==> src/rtl/alu_pkg.sv <==
// alu_pkg: shared definitions for the iterative ALU.
//   - CTRL_W, op-code constants, FSM state encoding, multi-cycle op decode.
//   - Optional iterative MUL/DIVU/REMU datapath is enabled by ALU_ITER_MULDIV_EN.
package alu_pkg;

    localparam int unsigned CTRL_W = 4;

    localparam logic [CTRL_W-1:0] ALU_AND  = CTRL_W'(0);
    localparam logic [CTRL_W-1:0] ALU_OR   = CTRL_W'(1);
    localparam logic [CTRL_W-1:0] ALU_ADD  = CTRL_W'(2);
    localparam logic [CTRL_W-1:0] ALU_MUL  = CTRL_W'(3);
    localparam logic [CTRL_W-1:0] ALU_DIVU = CTRL_W'(4);
    localparam logic [CTRL_W-1:0] ALU_REMU = CTRL_W'(5);
    localparam logic [CTRL_W-1:0] ALU_SUB  = CTRL_W'(6);
    localparam logic [CTRL_W-1:0] ALU_SLT  = CTRL_W'(7);
    localparam logic [CTRL_W-1:0] ALU_SLTU = CTRL_W'(8);
    localparam logic [CTRL_W-1:0] ALU_NOR  = CTRL_W'(12);

    typedef enum logic [1:0] {
        ST_IDLE = 2'd0,
        ST_RUN  = 2'd1,
        ST_FIN  = 2'd2
    } state_e;

    // Op codes that use the iterative datapath
    function automatic logic is_multi(input logic [CTRL_W-1:0] op);
        return (op == ALU_MUL) || (op == ALU_DIVU) || (op == ALU_REMU);
    endfunction

endpackage

==> src/rtl/alu_iter_if.sv <==
// alu_iter_if: start/done handshake bundle between the EX-stage control and alu_iter.
//   master: drives start_i, src1_i, src2_i, ctrl_i; observes busy_o, done_o, result_o, zero_o, ovf_o
//   slave : the ALU side of the same signals
interface alu_iter_if #(
    parameter int unsigned WIDTH = 32
);
    import alu_pkg::*;

    logic              start_i;
    logic [WIDTH-1:0]  src1_i;
    logic [WIDTH-1:0]  src2_i;
    logic [CTRL_W-1:0] ctrl_i;
    logic              busy_o;
    logic              done_o;
    logic [WIDTH-1:0]  result_o;
    logic              zero_o;
    logic              ovf_o;

    modport master (
        output start_i, src1_i, src2_i, ctrl_i,
        input  busy_o, done_o, result_o, zero_o, ovf_o
    );

    modport slave (
        input  start_i, src1_i, src2_i, ctrl_i,
        output busy_o, done_o, result_o, zero_o, ovf_o
    );

endinterface

==> src/rtl/alu_muldiv_seq.sv <==
// alu_muldiv_seq: iterative unsigned shift-add multiplier / restoring divider.
//   clk_i, rst_i : clock, synchronous active-high reset
//   load_i       : capture a_i/b_i/div_i and load the step counter with WIDTH
//   div_i        : 1 = divide (DIVU/REMU), 0 = multiply
//   a_i, b_i     : operands (multiplicand/multiplier or dividend/divisor)
//   last_c       : current step is the final one (counter == 1)
//   prod_o, quot_o, rem_o : registered low product, quotient, remainder
module alu_muldiv_seq #(
    parameter int unsigned WIDTH = 32
) (
    input  logic             clk_i,
    input  logic             rst_i,
    input  logic             load_i,
    input  logic             div_i,
    input  logic [WIDTH-1:0] a_i,
    input  logic [WIDTH-1:0] b_i,
    output logic             last_c,
    output logic [WIDTH-1:0] prod_o,
    output logic [WIDTH-1:0] quot_o,
    output logic [WIDTH-1:0] rem_o
);

    localparam int unsigned CNT_W = $clog2(WIDTH) + 1;

    // a: multiplicand (shifts left) or dividend/quotient; b: multiplier or divisor;
    // acc: product accumulator or partial remainder
    logic [CNT_W-1:0] cnt_q, cnt_d;
    logic [WIDTH-1:0] a_q, a_d;
    logic [WIDTH-1:0] b_q, b_d;
    logic [WIDTH-1:0] acc_q, acc_d;
    logic             div_q, div_d;
    logic [WIDTH:0]   rshift;
    logic [WIDTH:0]   trial;

    always_ff @(posedge clk_i) begin
        if (rst_i) begin
            cnt_q <= '0;
            a_q   <= '0;
            b_q   <= '0;
            acc_q <= '0;
            div_q <= 1'b0;
        end else begin
            cnt_q <= cnt_d;
            a_q   <= a_d;
            b_q   <= b_d;
            acc_q <= acc_d;
            div_q <= div_d;
        end
    end

    // One iteration step per cycle while the counter is non-zero
    always_comb begin
        cnt_d  = cnt_q;
        a_d    = a_q;
        b_d    = b_q;
        acc_d  = acc_q;
        div_d  = div_q;
        rshift = {acc_q, a_q[WIDTH-1]};
        trial  = rshift - {1'b0, b_q};
        if (load_i) begin
            cnt_d = CNT_W'(WIDTH);
            a_d   = a_i;
            b_d   = b_i;
            acc_d = '0;
            div_d = div_i;
        end else if (cnt_q != '0) begin
            cnt_d = cnt_q - CNT_W'(1);
            if (div_q) begin
                // Restoring step; divisor 0 always "fits", giving all-ones quotient, rem = dividend
                if (!trial[WIDTH]) begin
                    acc_d = trial[WIDTH-1:0];
                    a_d   = {a_q[WIDTH-2:0], 1'b1};
                end else begin
                    acc_d = rshift[WIDTH-1:0];
                    a_d   = {a_q[WIDTH-2:0], 1'b0};
                end
            end else begin
                if (b_q[0]) begin
                    acc_d = acc_q + a_q;
                end
                a_d = {a_q[WIDTH-2:0], 1'b0};
                b_d = {1'b0, b_q[WIDTH-1:1]};
            end
        end
    end

    assign last_c = (cnt_q == CNT_W'(1));
    assign prod_o = acc_q;
    assign quot_o = a_q;
    assign rem_o  = acc_q;

endmodule

==> src/rtl/alu_iter.sv <==
// alu_iter: registered EX-stage ALU with start/done handshake.
//   clk_i : rising-edge clock
//   rst_i : synchronous active-high reset (aborts any operation, no done_o)
//   bus   : alu_iter_if.slave (start_i, src1_i, src2_i, ctrl_i / busy_o, done_o,
//           result_o, zero_o, ovf_o)
// Single-cycle ops register their result on the accepting edge. With
// ALU_ITER_MULDIV_EN defined, MUL/DIVU/REMU run WIDTH iterations then FIN;
// otherwise they behave as unknown codes and busy_o is tied low.
module alu_iter
    import alu_pkg::*;
#(
    parameter int unsigned WIDTH = 32
) (
    input  logic      clk_i,
    input  logic      rst_i,
    alu_iter_if.slave bus
);

    state_e           state_q, state_d;
    logic             done_q, done_d;
    logic [WIDTH-1:0] result_q, result_d;
    logic             zero_q, zero_d;
    logic             ovf_q, ovf_d;
    logic [WIDTH-1:0] sc_result;
    logic             sc_ovf;
    logic [WIDTH-1:0] sum;
    logic [WIDTH-1:0] dif;
    logic             accept_c;

    assign accept_c = (state_q == ST_IDLE) && bus.start_i;

`ifdef ALU_ITER_MULDIV_EN
    logic              busy_q, busy_d;
    logic [CTRL_W-1:0] op_q, op_d;
    logic              load_c;
    logic              last_c;
    logic [WIDTH-1:0]  md_prod, md_quot, md_rem;
    logic [WIDTH-1:0]  md_result;

    assign load_c = accept_c && is_multi(bus.ctrl_i);

    alu_muldiv_seq #(.WIDTH(WIDTH)) u_muldiv (
        .clk_i  (clk_i),
        .rst_i  (rst_i),
        .load_i (load_c),
        .div_i  (bus.ctrl_i != ALU_MUL),
        .a_i    (bus.src1_i),
        .b_i    (bus.src2_i),
        .last_c (last_c),
        .prod_o (md_prod),
        .quot_o (md_quot),
        .rem_o  (md_rem)
    );

    always_comb begin
        case (op_q)
            ALU_MUL:  md_result = md_prod;
            ALU_DIVU: md_result = md_quot;
            default:  md_result = md_rem;
        endcase
    end

    assign bus.busy_o = busy_q;
`else
    assign bus.busy_o = 1'b0;
`endif

    // Single-cycle result and ADD/SUB overflow
    always_comb begin
        sum       = bus.src1_i + bus.src2_i;
        dif       = bus.src1_i - bus.src2_i;
        sc_result = '0;
        sc_ovf    = 1'b0;
        case (bus.ctrl_i)
            ALU_AND:  sc_result = bus.src1_i & bus.src2_i;
            ALU_OR:   sc_result = bus.src1_i | bus.src2_i;
            ALU_ADD: begin
                sc_result = sum;
                sc_ovf    = (bus.src1_i[WIDTH-1] == bus.src2_i[WIDTH-1]) &&
                            (sum[WIDTH-1] != bus.src1_i[WIDTH-1]);
            end
            ALU_SUB: begin
                sc_result = dif;
                sc_ovf    = (bus.src1_i[WIDTH-1] != bus.src2_i[WIDTH-1]) &&
                            (dif[WIDTH-1] != bus.src1_i[WIDTH-1]);
            end
            ALU_SLT:  sc_result = WIDTH'($signed(bus.src1_i) < $signed(bus.src2_i));
            ALU_SLTU: sc_result = WIDTH'(bus.src1_i < bus.src2_i);
            ALU_NOR:  sc_result = ~(bus.src1_i | bus.src2_i);
            default:  sc_result = '0;
        endcase
    end

    // State and output registers
    always_ff @(posedge clk_i) begin
        if (rst_i) begin
            state_q  <= ST_IDLE;
            done_q   <= 1'b0;
            result_q <= '0;
            zero_q   <= 1'b1;
            ovf_q    <= 1'b0;
`ifdef ALU_ITER_MULDIV_EN
            busy_q   <= 1'b0;
            op_q     <= '0;
`endif
        end else begin
            state_q  <= state_d;
            done_q   <= done_d;
            result_q <= result_d;
            zero_q   <= zero_d;
            ovf_q    <= ovf_d;
`ifdef ALU_ITER_MULDIV_EN
            busy_q   <= busy_d;
            op_q     <= op_d;
`endif
        end
    end

    // Next-state logic
    always_comb begin
        state_d = state_q;
`ifdef ALU_ITER_MULDIV_EN
        case (state_q)
            ST_IDLE: if (load_c) state_d = ST_RUN;
            ST_RUN:  if (last_c) state_d = ST_FIN;
            ST_FIN:  state_d = ST_IDLE;
            default: state_d = ST_IDLE;
        endcase
`else
        state_d = ST_IDLE;
`endif
    end

    // Registered-output next values
    always_comb begin
        done_d   = 1'b0;
        result_d = result_q;
        zero_d   = zero_q;
        ovf_d    = ovf_q;
`ifdef ALU_ITER_MULDIV_EN
        busy_d   = (state_d != ST_IDLE);
        op_d     = load_c ? bus.ctrl_i : op_q;
        if (state_q == ST_FIN) begin
            done_d   = 1'b1;
            result_d = md_result;
            zero_d   = (md_result == '0);
            ovf_d    = 1'b0;
        end else if (accept_c && !load_c) begin
`else
        if (accept_c) begin
`endif
            done_d   = 1'b1;
            result_d = sc_result;
            zero_d   = (sc_result == '0);
            ovf_d    = sc_ovf;
        end
    end

    assign bus.done_o   = done_q;
    assign bus.result_o = result_q;
    assign bus.zero_o   = zero_q;
    assign bus.ovf_o    = ovf_q;

endmodule

==> src/flat_wrapper.sv <==
// flat-port wrapper written by rule: the top's interface ports become plain ports
module alu_iter_flat import alu_pkg::*;
#(
    parameter int unsigned WIDTH = 32
)
  (clk_i, rst_i, bus_start_i, bus_src1_i, bus_src2_i, bus_ctrl_i, bus_busy_o, bus_done_o, bus_result_o, bus_zero_o, bus_ovf_o);
  alu_iter_if #(.WIDTH(WIDTH)) bus_i ();
  input  logic clk_i;
  input  logic rst_i;
  input wire logic [$bits(bus_i.start_i)-1:0] bus_start_i;
  input wire logic [$bits(bus_i.src1_i)-1:0] bus_src1_i;
  input wire logic [$bits(bus_i.src2_i)-1:0] bus_src2_i;
  input wire logic [$bits(bus_i.ctrl_i)-1:0] bus_ctrl_i;
  output wire logic [$bits(bus_i.busy_o)-1:0] bus_busy_o;
  output wire logic [$bits(bus_i.done_o)-1:0] bus_done_o;
  output wire logic [$bits(bus_i.result_o)-1:0] bus_result_o;
  output wire logic [$bits(bus_i.zero_o)-1:0] bus_zero_o;
  output wire logic [$bits(bus_i.ovf_o)-1:0] bus_ovf_o;
  assign bus_i.start_i = bus_start_i;
  assign bus_i.src1_i = bus_src1_i;
  assign bus_i.src2_i = bus_src2_i;
  assign bus_i.ctrl_i = bus_ctrl_i;
  assign bus_busy_o = bus_i.busy_o;
  assign bus_done_o = bus_i.done_o;
  assign bus_result_o = bus_i.result_o;
  assign bus_zero_o = bus_i.zero_o;
  assign bus_ovf_o = bus_i.ovf_o;
  alu_iter #(.WIDTH(WIDTH)) u_core (.clk_i(clk_i), .rst_i(rst_i), .bus(bus_i));
endmodule
==> config.mk <==
export PLATFORM = asap7
export DESIGN_NAME = alu_iter_flat
export DESIGN_NICKNAME = d
export VERILOG_FILES = /design/src/rtl/alu_pkg.sv /design/src/rtl/alu_iter_if.sv /design/src/rtl/alu_muldiv_seq.sv /design/src/rtl/alu_iter.sv /design/src/flat_wrapper.sv
export SDC_FILE = /design/constraint.sdc
export NUM_CORES = 1
export LEC_CHECK = 0
export BUFFER_PORTS_ARGS = -buffer_cell BUFx3_ASAP7_75t_R
export CAP_MARGIN = 30
export CORE_MARGIN = 1.2
export CORE_UTILIZATION = 29
export CORNER = TC
export DETAILED_ROUTE_END_ITERATION = 6
export PLACE_DENSITY = 0.49
export SYNTH_ARGS = -nofsm -noshare
export SYNTH_HDL_FRONTEND = slang
export SYNTH_SLANG_ARGS = --single-unit
==> constraint.sdc <==
# times in ps, capacitances in fF
create_clock -name clk_i -period 530 [get_ports clk_i]
set_input_delay 79.5 -clock clk_i [delete_from_list [all_inputs] [get_ports clk_i]]
set_output_delay 79.5 -clock clk_i [all_outputs]
set_load 2 [all_outputs]
==> results of run 1 <==
state kept, by name, summed over array words and instances (netlist names):
| signal | flops |
|---|---|
| u_core.bus.done_o | 1 |
| u_core.bus.result_o | 32 |
| u_core.bus.ovf_o | 1 |
| u_core.bus.zero_o | 1 |
report_power, final:
part           switching, mW  internal, mW  total, mW
combinational          0.162         0.155      0.318
sequential           0.00195        0.0843     0.0863
clock                 0.0297        0.0623     0.0921
total                  0.194         0.302      0.496
routing by layer:
layer / global-route usage / wire length [um] / vias up
M2: 0.2014 / 1523 / 5926
M1: - / - / 4147
M6: 0 / 0 / 0
M5: 0.01292 / 96 / 0
M7: 0 / 0 / -
M3: 0.1899 / 1923 / 533
M4: 0.01679 / 278 / 94
cell families after synthesis:
kind of cell	count (synthesis)	share of synthesized area
flops	35	0.08676
xor+xnor	65	0.08875
other cells	1	0.0003718
fa+ha+maj	57	0.06544
compound gates	353	0.3845
buf+inv	197	0.09655
simple gates	355	0.2776
final cells by class:
type                            count  share of cell area
Sequential cell                    35             0.07339
Inverter                          119             0.03774
Multi-Input combinational cell    830              0.6909
Timing Repair Buffer              243              0.1552
Clock buffer                        8             0.01143
Tie cell                            1           0.0003145
Tap cell                          148             0.03103
path summary, 6_finish.rpt:
check	endpoint	slack (ps)	depth (start not counted)
max	u_core.bus.zero_o	14	18
min	u_core.bus.result_o[4]	39	2
max reg2reg	u_core.bus.ovf_o	373	4
min reg2reg	u_core.bus.result_o[26]	61	1
timing repair:
action                                  CTS  global route
setup buffers                             0             1
resized for setup                         0             2
endpoints found under the setup margin    0             1
hold buffers                              0             0
worst reg2reg max path, stage by stage (launching register included):
cell      delay [ps]
DFFHQNx1          56
AO21x1            32
OR3x1             34
NOR2x1            11
OR3x1             17
cell usage in the layout, fill, tap and decap left out, drive strengths merged, types with 32 or more instances in the layout:
cell,Yosys,final
BUF,78,251
INV,119,119
DFFHQN,35,35
OA21,42,42
NOR2,52,52
XNOR2,43,43
NAND2,80,80
MAJ,54,54
AO21,79,79
AOI21,32,32
AND2,90,90
OA211,47,47
==> run_results.csv, run 1 <==
group,metric,value,unit
sta,post-route-period-util,0.9738,
critical_path,arrival,560,ps
cts,cts_made_buffers,5,
cts,htreeDepth,2,
die,initial_core_util,0.2931,
sta,rsz0062_at_grt,"false",
layout,stdcell_count,1384,
synth,synth.avg_cell_area,0.1107,um^2
synth,seq_area_frac_synth,0.08676,
layout,diodes,0,
synth,synth_common_cells,"119 x INVx1, 90 x AND2x2, 80 x NAND2x1, 77 x AO21x1, 62 x BUFx2",
synth,syn-num-nets,1137,
global_routing,grt_pass1_vias,9574,
layout,post-route-cell-area,139.1,um^2
synth,ys_seq_elements,35,
synth,yosys_warnings,1,
place,place_hpwl,3.210,mm
critical_path,crit_buf_inv,1,
critical_path,slowest_delay,37,ps
global_routing,track_usage,0.08777,
place,dp_cells,1375,
power_and_ir_drop,peakVddDrop,1.690,mV
routing,vias,10700,
critical_path,startpoint_type,"primary input",
critical_path,end_kind,"flop",
hold_path,hp-class,"in -> reg",
layout,fin_util,0.3465,
power_and_ir_drop,total_power,0.4962,mW
critical_path,critPathRequiredTime,574,ps
synth,synth_top_area_share,0.08676,
layout,final_net_count,1309,
job,cap_violations,0,
place,gp_congestion,0.6067,
layout,fill_cells,2103,
sta,relSlewSlack,0.4738,
synth,post-synth-top-count-cell,"INVx1",
synth,ys_top_cells_by_area,"DFFHQNx1 8.7%, AND2x2 6.7%, MAJx2 6.0%",
place,port_buffers,105,
synth,ys.flop_type,"DFFHQNx1",
global_routing,grt_pass1_wl,5.597,mm
global_routing,grt_max_degree,55,
power_and_ir_drop,powerDensity,3568,mW/mm^2
die,die_h,22.54,um
routing,dr.pass1.iters,4,
die,dieArea,508.1,um^2
critical_path,cp_slowest_cell,"AND5x1",
cts,clk_path_buf_depth,2,
critical_path,worstSetupPathType,"in -> reg",
routing,vias_per_cell,7.731,
critical_path,cp_top_family,"compound AO/OA/AOI/OAI gates",
critical_path,crit_path_start,"bus_src2_i[4]",
critical_path,path_common_cell,"OA211x2",
die,ios,107,
cts,cts_tree,"built",
place,dp_slack,-56.73,ps
outcome,status,"completed",
synth,synth_cell_types,49,
cts,clk_pin_slew_worst_paths,23,ps
sta,period_minus_slack,516.1,ps
layout,syn_to_final_growth,18.22,%
routing,drc_errors,0,
sta,finalWorstSetupSlack,13.89,ps
power_and_ir_drop,power.leakage,116.1,nW
sta,holdWs,39.04,ps
routing,wl_per_cell,2.762,um
sta,fin_skew,0,ps
critical_path,path_max_fanout,3,
layout,seqCellArea,10.21,um^2
layout,final_layout_size_suffix_gt1_frac,0.5121,
cts,cts_root_buf,"BUFx4",
die,row_count,74,
sta,hold_viol_final,0,
global_routing,grt_overflow,0,
sta,fin_tns_setup,0,ps
sta,clock.fmax,1938,MHz
hold_path,min_from,"rst_i",
place,placed_cell_area,137.3,um^2
cts,clock-sinks,35,
cts,clk_latency,56,ps
critical_path,crit_chain,"BUFx3 -> XOR2x2 -> AOI211x1 -> OA31x2 -> NOR3x1 -> OA211x2 -> OA21x2 -> OA211x2 -> OA31x2 -> MAJx2 -> FAx1 -> OR4x1 -> OA211x2 -> OA21x2 -> AND2x2 -> AND5x1 -> AND5x1 -> AO21x2",
sta,slew_violations,0,
critical_path,worstReg2RegStart,"u_core.bus.ovf_o",
routing,drt_iter0_drc,263,
synth,async_reset_ff_frac,0,
sta,tightest_slew,168.4,ps
routing,drt_wl_total,3.822,mm
layout,multi_input_area,96.08,um^2
sta,setup_viol,0,
synth,syn-cell-area,117.6,um^2
routing,final_antenna_net_count,0,
die,core-area,401.4,um^2
synth,synth_top_area_cell,"DFFHQNx1",
die,die_w,22.54,um
synth,synthCells,1063,
No activity file was read; power rests on OpenSTA's default activity.
==> inputs of run 2 (changes only) <==
==> constraint.sdc (replaced) <==
# times in ps, capacitances in fF
create_clock -name clk_i -period 460 [get_ports clk_i]
set_input_delay 69 -clock clk_i [delete_from_list [all_inputs] [get_ports clk_i]]
set_output_delay 69 -clock clk_i [all_outputs]
set_load 2 [all_outputs]
==> run_results.csv, run 2 (synthesis results as in run 1) <==
group,metric,value,unit
outcome,status,"finished with violations",
outcome,violations,"negative setup slack",
layout,layout_common_cells,"350 x BUFx3, 116 x INVx1, 89 x AND2x2",
cts,cts_root_buf,"BUFx4",
sta,hold_viol_final,0,
power_and_ir_drop,switching_share,0.4025,
power_and_ir_drop,internal-power,0.3367,mW
routing,drc_errors,0,
place,gp_congestion,0.5919,
sta,setup_viol,2,
layout,final_layout_size_suffix_gt1_frac,0.5547,
sta,slew_violations,0,
layout,final_net_count,1428,
die,ios,107,
sta,post-route-period-util,1.091,
place,place_hpwl,3.404,mm
layout,seqCellArea,10.21,um^2
cts,clk_latency,55,ps
die,row_count,74,
critical_path,arrival,546,ps
sta,tightest_slew,154.3,ps
place,port_buffers,105,
routing,drt_wl_total,3.956,mm
hold_path,hp-class,"in -> reg",
layout,syn_to_final_growth,26.90,%
cts,clk_path_buf_depth,2,
routing,dr.pass1.iters,4,
critical_path,startpoint_type,"primary input",
die,core-area,401.4,um^2
critical_path,critPathRequiredTime,504,ps
sta,period_minus_slack,501.9,ps
place,dp_slack,-116.5,ps
sta,holdWs,31.33,ps
power_and_ir_drop,power_frac_comb,0.714,
die,die_w,22.54,um
cts,clk_pin_slew_worst_paths,21,ps
sta,finalWorstSetupSlack,-41.89,ps
global_routing,grt_max_degree,55,
critical_path,path_max_fanout,3,
cts,cts_made_buffers,5,
cts,cts_tree,"built",
cts,htreeDepth,2,
global_routing,grt_pass1_wl,5.794,mm
critical_path,worstSetupPathType,"in -> reg",
sta,relSlewSlack,0.5178,
routing,drt_iter0_drc,220,
layout,multi_input_area,96.08,um^2
routing,vias,11319,
power_and_ir_drop,clkPwrFrac,0.109,
power_and_ir_drop,power_switching,0.2269,mW
global_routing,track_usage,0.09107,
sta,rsz0062_at_grt,"true",
die,die_h,22.54,um
power_and_ir_drop,seqPwrFrac,0.177,
sta,fin_skew,0,ps
global_routing,grt_overflow,0,
job,cap_violations,0,
power_and_ir_drop,powerDensity,3777,mW/mm^2
power_and_ir_drop,power.leakage,130.1,nW
cts,clock-sinks,35,
layout,largest_reg_flops,32,
sta,clock.fmax,1992,MHz
global_routing,grt_pass1_vias,10029,
layout,final_common_cell,"BUFx3",
die,initial_core_util,0.2931,
routing,vias_per_cell,7.536,
power_and_ir_drop,peakVddDrop,2.032,mV
die,dieArea,508.1,um^2
routing,wl_per_cell,2.634,um
routing,final_antenna_net_count,0,
layout,diodes,0,
critical_path,end_kind,"flop",
layout,fill_cells,2150,
[run 2: repair_timing]
item | CTS | global route
endpoints found under the hold margin | 0 | 0
setup endpoints to repair | 2 | 3
pin swaps | 12 | 1
setup buffers | 4 | 0
hold buffers | 0 | 0
gates resized for setup | 9 | 3
[run 2: worst paths after layout]
path / slack [ps] / endpoint / from / cells past startpoint
max: -42 / u_core.bus.zero_o / bus_src1_i[4] / 18
min: 31 / u_core.bus.result_o[4] / rst_i / 2
min reg2reg: 61 / u_core.bus.result_o[26] / u_core.bus.result_o[26] / 1
max reg2reg: 301 / u_core.bus.ovf_o / u_core.bus.ovf_o / 4
[run 2: critical path, stage by stage]
cell      delay, ps
BUFx12f          13
XOR2x2           28
AOI211x1         14
OA31x2           36
NOR3x1           13
OA211x2          35
OA21x2           28
OA211x2          36
OA31x2           27
MAJx2            32
FAx1             22
OR4x1            21
OA211x2          25
OA21x2           27
AND2x2           22
AND5x1           37
AND5x1           37
AO21x2           21
[run 2: area by class of cell]
type	count	area share
tie	1	0.0002930
sequential	35	0.06837
multi-input combinational	830	0.6437
inverter	119	0.03516
tap	148	0.02891
timing repair buffer	362	0.2180
clock buffer	7	0.005567
[run 2: through the flow]
step / total power, mW / std cells / area, um^2 / utilization / TNS (ps)
after floorplan: 0.3753 / 1063 / 118.6 / - / -160.2
after global placement: 0.5013 / 1493 / 147.8 / 0.3682 / -300.7
after detailed placement: 0.5016 / 1493 / 147.8 / 0.3682 / -319.6
after CTS: 0.5637 / 1503 / 149.3 / 0.3721 / -60.07
after global routing: 0.5830 / 1502 / 149.3 / 0.3719 / -81.18
final: 0.5637 / 1502 / 149.3 / 0.3719 / -51.61
[run 2: metal layers]
| metal | global-route usage | routed length [um] | vias up |
|---|---|---|---|
| M1 | - | - | 4384 |
| M2 | 0.2235 | 1649 | 6233 |
| M3 | 0.1793 | 1834 | 643 |
| M4 | 0.02606 | 397 | 59 |
| M5 | 0.01181 | 75 | 0 |
| M6 | 0 | 0 | 0 |
| M7 | 0 | 0 | - |
[run 2: power by group through the flow]
stage | clock [mW] | combinational, mW | sequential (mW)
2_1_floorplan | 0 | 0.273 | 0.103
3_3_place_gp | 0 | 0.398 | 0.103
3_5_place_dp | 0 | 0.399 | 0.103
4_1_cts | 0.0622 | 0.402 | 0.0996
5_1_grt | 0.0647 | 0.418 | 0.0999
6_report | 0.0615 | 0.403 | 0.0996
